`src/rtl/spi_ram_cmd.sv`:
```
// Command-driven single-port RAM behind the SPI slave's serial-to-parallel stage.
// Define SPI_RAM_ADDR_AUTO_INC_EN to post-increment the addresses after each data command.
module spi_ram_cmd #(
   parameter int MEM_DEPTH = 256,
   parameter int ADDR_SIZE = 8
) (
   input  logic       clk,
   input  logic       rst,
   input  logic [9:0] din,
   input  logic       rx_valid,
   output logic [7:0] dout,
   output logic       tx_valid,
   output logic       seq_err
);

   typedef enum logic [1:0] {
      CMD_WR_ADDR = 2'b00,
      CMD_WR_DATA = 2'b01,
      CMD_RD_ADDR = 2'b10,
      CMD_RD_DATA = 2'b11
   } cmd_e;

   cmd_e                 cmd;
   logic [7:0]           mem_q [MEM_DEPTH];
   logic [ADDR_SIZE-1:0] wr_addr_q, wr_addr_d;
   logic [ADDR_SIZE-1:0] rd_addr_q, rd_addr_d;
   logic                 wa_set_q, wa_set_d;
   logic                 ra_set_q, ra_set_d;
   logic [7:0]           dout_q, dout_d;
   logic                 tx_valid_q, tx_valid_d;
   logic                 seq_err_q, seq_err_d;
   logic                 mem_we;

   assign cmd = cmd_e'(din[9:8]);

   always_comb begin
      wr_addr_d  = wr_addr_q;
      rd_addr_d  = rd_addr_q;
      wa_set_d   = wa_set_q;
      ra_set_d   = ra_set_q;
      dout_d     = dout_q;
      tx_valid_d = 1'b0;
      seq_err_d  = seq_err_q;
      mem_we     = 1'b0;
      if (rx_valid) begin
         unique case (cmd)
            CMD_WR_ADDR: begin
               wr_addr_d = din[ADDR_SIZE-1:0];
               wa_set_d  = 1'b1;
            end
            CMD_WR_DATA: begin
               mem_we = 1'b1;
               if (!wa_set_q) seq_err_d = 1'b1;
`ifdef SPI_RAM_ADDR_AUTO_INC_EN
               wr_addr_d = wr_addr_q + 1'b1;
`endif
            end
            CMD_RD_ADDR: begin
               rd_addr_d = din[ADDR_SIZE-1:0];
               ra_set_d  = 1'b1;
            end
            CMD_RD_DATA: begin
               dout_d     = mem_q[rd_addr_q];
               tx_valid_d = 1'b1;
               if (!ra_set_q) seq_err_d = 1'b1;
`ifdef SPI_RAM_ADDR_AUTO_INC_EN
               rd_addr_d = rd_addr_q + 1'b1;
`endif
            end
            default: ;
         endcase
      end
   end

   always_ff @(posedge clk or posedge rst) begin
      if (rst) begin
         wr_addr_q  <= '0;
         rd_addr_q  <= '0;
         wa_set_q   <= 1'b0;
         ra_set_q   <= 1'b0;
         dout_q     <= '0;
         tx_valid_q <= 1'b0;
         seq_err_q  <= 1'b0;
      end else begin
         wr_addr_q  <= wr_addr_d;
         rd_addr_q  <= rd_addr_d;
         wa_set_q   <= wa_set_d;
         ra_set_q   <= ra_set_d;
         dout_q     <= dout_d;
         tx_valid_q <= tx_valid_d;
         seq_err_q  <= seq_err_d;
      end
   end

   // NOTE: the array has no reset so it maps onto RAM macros; contents survive rst,
   // but a write sampled while rst is high must still be dropped.
   always_ff @(posedge clk) begin
      if (mem_we && !rst) mem_q[wr_addr_q] <= din[7:0];
   end

   assign dout     = dout_q;
   assign tx_valid = tx_valid_q;
   assign seq_err  = seq_err_q;

endmodule

```
`config.mk`:
```
export PLATFORM = ihp-sg13g2
export DESIGN_NAME = spi_ram_cmd
export DESIGN_NICKNAME = d
export VERILOG_FILES = /design/src/rtl/spi_ram_cmd.sv
export SDC_FILE = /design/constraint.sdc
export NUM_CORES = 2
export LEC_CHECK = 0
export BUFFER_PORTS_ARGS = -buffer_cell sg13g2_buf_1
export CAP_MARGIN = 20
export CORE_MARGIN = 20
export CORE_UTILIZATION = 55
export CTS_CLUSTER_DIAMETER = 80
export DETAILED_ROUTE_END_ITERATION = 12
export GPL_ROUTABILITY_DRIVEN = 0
export PLACE_DENSITY = 0.74
export SLEW_MARGIN = 5
export SYNTH_ARGS = -nofsm -noshare
export SYNTH_HDL_FRONTEND = slang
export SYNTH_SLANG_ARGS = --single-unit
```
`constraint.sdc`:
```
create_clock -name clk -period 1.6 [get_ports clk]
set_input_delay 0.24 -clock clk [delete_from_list [all_inputs] [get_ports clk]]
set_output_delay 0.24 -clock clk [all_outputs]
set_load 0.01 [all_outputs]
```
# Word-level counts from Yosys, hierarchy flattened
# Memories as Yosys holds them, arrays and structs flattened. A register that Yosys moved wholly into a read port is not among the register bits.
# Cells that the tools add are included.
# op_classes
n_eq_ne,5
muxes,9
reduce_logical,8
# ops
cell,n
$mux W1,8
$reduce_and A2 Y1,3
$eq A2 B2 Y1 const B,2
$ne A2 B2 Y1 const B,2
$reduce_and A4 Y1,1
$eq A2 B1 Y1 const B,1
$logic_not A2 Y1,1
$pmux W1 S2,1
$reduce_bool A2 Y1,1
$logic_and A1 B1 Y1,1
$logic_not A1 Y1,1
# totals
regBits,20
ram_bits,2048
in_bits,13
out_inout_bits,10
memories,1
# memory_table
name,words,width,rd,rd_clocked_by_memory_dff,write_ports,line_no,rtl
mem_q,256,8,1,1,1,24,logic [7:0] mem_q [MEM_DEPTH];

# Logic depth before layout (Yosys ltp)
# depth
depth_word,6
ltp_mapped,12
ltp_nobuf,8

# Worst setup path after synthesis
# Ideal clock, no wire load.
# synth_path
path_type,reg-to-reg
startpoint,register rd_addr_q[2]
endpoint,register dout_q[7] (netlist: dout[7]) (read register of mem_q)
setup_ns,0.136
arrival_time_ns,1.289
slack_ns,0.175
stages_incl_launch_ff,11
n_path_buf,4
period_less_slack_ns,1.425
path_cell_list,dfrbpq_1 -> buf_8 -> buf_16 -> buf_8 -> buf_4 -> mux4_1 -> mux4_1 -> nand2_1 -> nand3_1 -> a221oi_1 -> a221oi_1
# synth_lines
element,line_no,rtl
"start, declared",26,"logic [ADDR_SIZE-1:0] rd_addr_q, rd_addr_d;"
"start signal, assigned",86,rd_addr_q <= rd_addr_d;
"end, declared",29,"logic [7:0] dout_q, dout_d;"

==> impl_metrics.yaml <==
hold_path:
  hp-start: "din[3]"
  hp-class: "primary input to flop"
layout:
  final_area_mm2: 0.223
  instances_no_fill: 9848
  drive_gt1_share_pct: 14.9
  area_growth_pct: 23.2
  nets: 9835
  fill_cells: 13295
  antenna_cells: 0
synth:
  yosys_most_used_dff: "dfrbpq_1"
  synth_cell_types: 36
  synthTopCellsByArea: "dfrbpq_1 (56%), mux2_1 (21%), mux4_1 (10%)"
  yosys-top-cells-count: "mux2_1 (2,129), dfrbpq_1 (2,076), mux4_1 (491)"
  seq_area_frac_synth_pct: 56.2
  ys_warn_count: 1
  synth_most_common_cell: "mux2_1"
  synth_top_area_cell: "dfrbpq_1"
  synth_area_mm2: 0.181
  yosysTopAreaCellShare_pct: 56.2
  ys_seq_elements: 2076
  avgSynthCellArea_um2: 27.1
  synthCells: 6663
route:
  metal4_length_mm: 18.3
  wl_metal3_mm: 179
  drt-initial-drc-count: 3834
  metal2_length_mm: 206
  vias_per_cell: 6.37
  wire_per_inst_um: 41.1
  wirelength_mm: 405
  drc: 0
  ant_nets: 0
  dr.pass1.iters: 5
  vias: 62701
  top_layer: "Metal5"
setup_path:
  path_class: "flop to flop"
  reg2reg_from: "rd_addr_q[2]"
  r2r_cells: 11
  crit_required_ns: 1.93
  startpoint_type: "flop"
  critical_path_arrival_ns: 2.44
  rrSetupSlack_ns: -0.52
  cp-endpoint: "dout[7]"
  cp_max_fo: 8
  cp-end-kind: "flop"
  startpoint: "rd_addr_q[2]"
  r2r_end: "dout[7]"
placement:
  portBuffers: 22
  dp_cells: 9450
  hpwlAfterDp_mm: 306
  place_area_mm2: 0.205
  place_ws_ns: -0.578
power:
  power_w: 0.139
  ir_drop_mv: 14.1
  cellPowerDensity_mw_per_mm2: 622
  p_leak_nw: 8410
sta:
  relSlewSlack_pct: 78.7
  rsz0062_at_grt: "true"
  fmax_ghz: 0.472
  drv_fanout: 1
  layout_setup_ws_ns: -0.517
  period_needed_ns: 2.12
  worstMarginPinSlew_ns: 0.533
  setup_violations: 569
  clock_skew_ns: 0.0253
  slew_violations: 0
  hold_viol: 0
  fin_tns_setup_ns: -27.73
  finalCritPeriodShare_pct: 132
job:
  drv_cap: 0
floorplanning:
  num_rows: 151
  dieArea_mm2: 0.376
  taps: 0
  die_y_um: 614
  coreArea_mm2: 0.327
  die_x_um: 614
  start_util_pct: 55.3
  io_pins: 23
clocking:
  root_buffer: "buf_16"
  numCtsBuffers: 343
  clk_pin_slew_ns: 0.02
  cts.sinks: 2076
  clockBufferDepth: 4
  cts_tree: "built"
  clock_latency_ns: 0.47
  cts_htree_levels: 6
global_routing:
  grt_usage_pct: 13.4
  antenna_found_initial: 9
  grt_overflow: 0
  grt_pass1_vias: 66547
  grt_pass1_wl_mm: 576
  grt_max_degree: 17
run_status:
  violations: "fanout limit, setup timing"
  status: "finished with violations"
power by group:
group          switching, W  internal, W
combinational       0.00768      0.00896
clock                0.0165       0.0330
sequential         0.000558       0.0719
total                0.0247        0.114
repair_timing:
action / in CTS / in global routing
endpoints found under the hold margin: 2 / 0
gates resized for setup: 83 / 77
hold buffers: 3 / 0
pin swaps: 42 / 34
setup buffers: 14 / 14
setup endpoints to repair: 13 / 266
area by class of cell:
cell class	instances	area, um^2	area share (%)
sequential	2076	102000	45.6
multi-input combinational	3757	68100	30.6
timing repair buffer	1573	21600	9.68
clock buffer	363	16500	7.39
tie	2048	14900	6.67
inverter	23	138	0.0619
clock inverter	8	45.4	0.0203
critical path, cell delays in order, from the launching register on:
cell and delay (ns):
dfrbpq_2 0.22, buf_8 0.13, buf_8 0.11, buf_8 0.09
buf_8 0.10, mux4_1 0.24, mux4_1 0.26, o21ai_1 0.14
a21oi_2 0.10, a221oi_1 0.40, buf_2 0.17, a221oi_1 0.04
per-stage QoR:
| stage | util [%] | hold WS (ns) |
|---|---|---|
| 3_5_place_dp | 62.7 | 0.288 |
| 6_report | 68.1 | 0.152 |
| 3_3_place_gp | 62.7 | 0.272 |
| 5_1_grt | 68.1 | 0.0651 |
| 2_1_floorplan | - | 0.263 |
| 4_1_cts | 68.0 | 0.0502 |
metal layers:
layer,track usage (%),vias up
Metal1,-,30755
Metal5,0.116,-
Metal4,0.796,77
Metal3,21.8,1765
Metal2,32.0,30104
cells by family after synthesis:
group / count (synthesis) / share of synthesized area [%]
compound gates: 356 / 2.04
buf+inv: 829 / 6.25
flops: 2076 / 56.2
mux: 2620 / 31.7
other cells: 1 / 0.00401
simple gates: 781 / 3.78
state kept, by name, summed over array words and instances, names as in the netlist:
register	flops
wa_set_q	1
mem_q	2048
wr_addr_q	8
dout	8
seq_err	1
ra_set_q	1
rd_addr_q	8
tx_valid	1
cell usage in the layout (no fill, tap or decap), types with 4 or more instances in the layout:
master / instances
nor3_1: 23
nor3_2: 11
buf_2: 279
buf_1: 636
mux2_2: 4
nor2_2: 62
nand3_1: 59
or4_1: 6
or2_1: 13
a21oi_2: 11
and2_1: 20
buf_16: 395
dfrbpq_1: 2074
inv_1: 25
nor2_1: 160
nand2b_1: 150
nand2_1: 149
buf_8: 428
nand4_1: 21
tiehi: 2048
o21ai_1: 164
and2_2: 6
nor4_2: 4
buf_4: 195
inv_2: 5
and3_1: 4
nand2_2: 56
nor2b_1: 18
a21o_1: 6
mux4_1: 491
mux2_1: 2125
a221oi_1: 62
nand3b_1: 7
a21oi_1: 53
a22oi_1: 60
worst min-delay path by stage:
stage,slack (ns),cells after the start,end
after floorplan,0.26,1,ra_set_q
after global placement,0.27,2,seq_err
after global routing,0.07,3,mem_q[50][3]
after CTS,0.05,3,mem_q[50][3]
after detailed placement,0.29,1,ra_set_q
final,0.15,3,mem_q[50][3]
No activity file was read; power rests on OpenSTA's default activity.
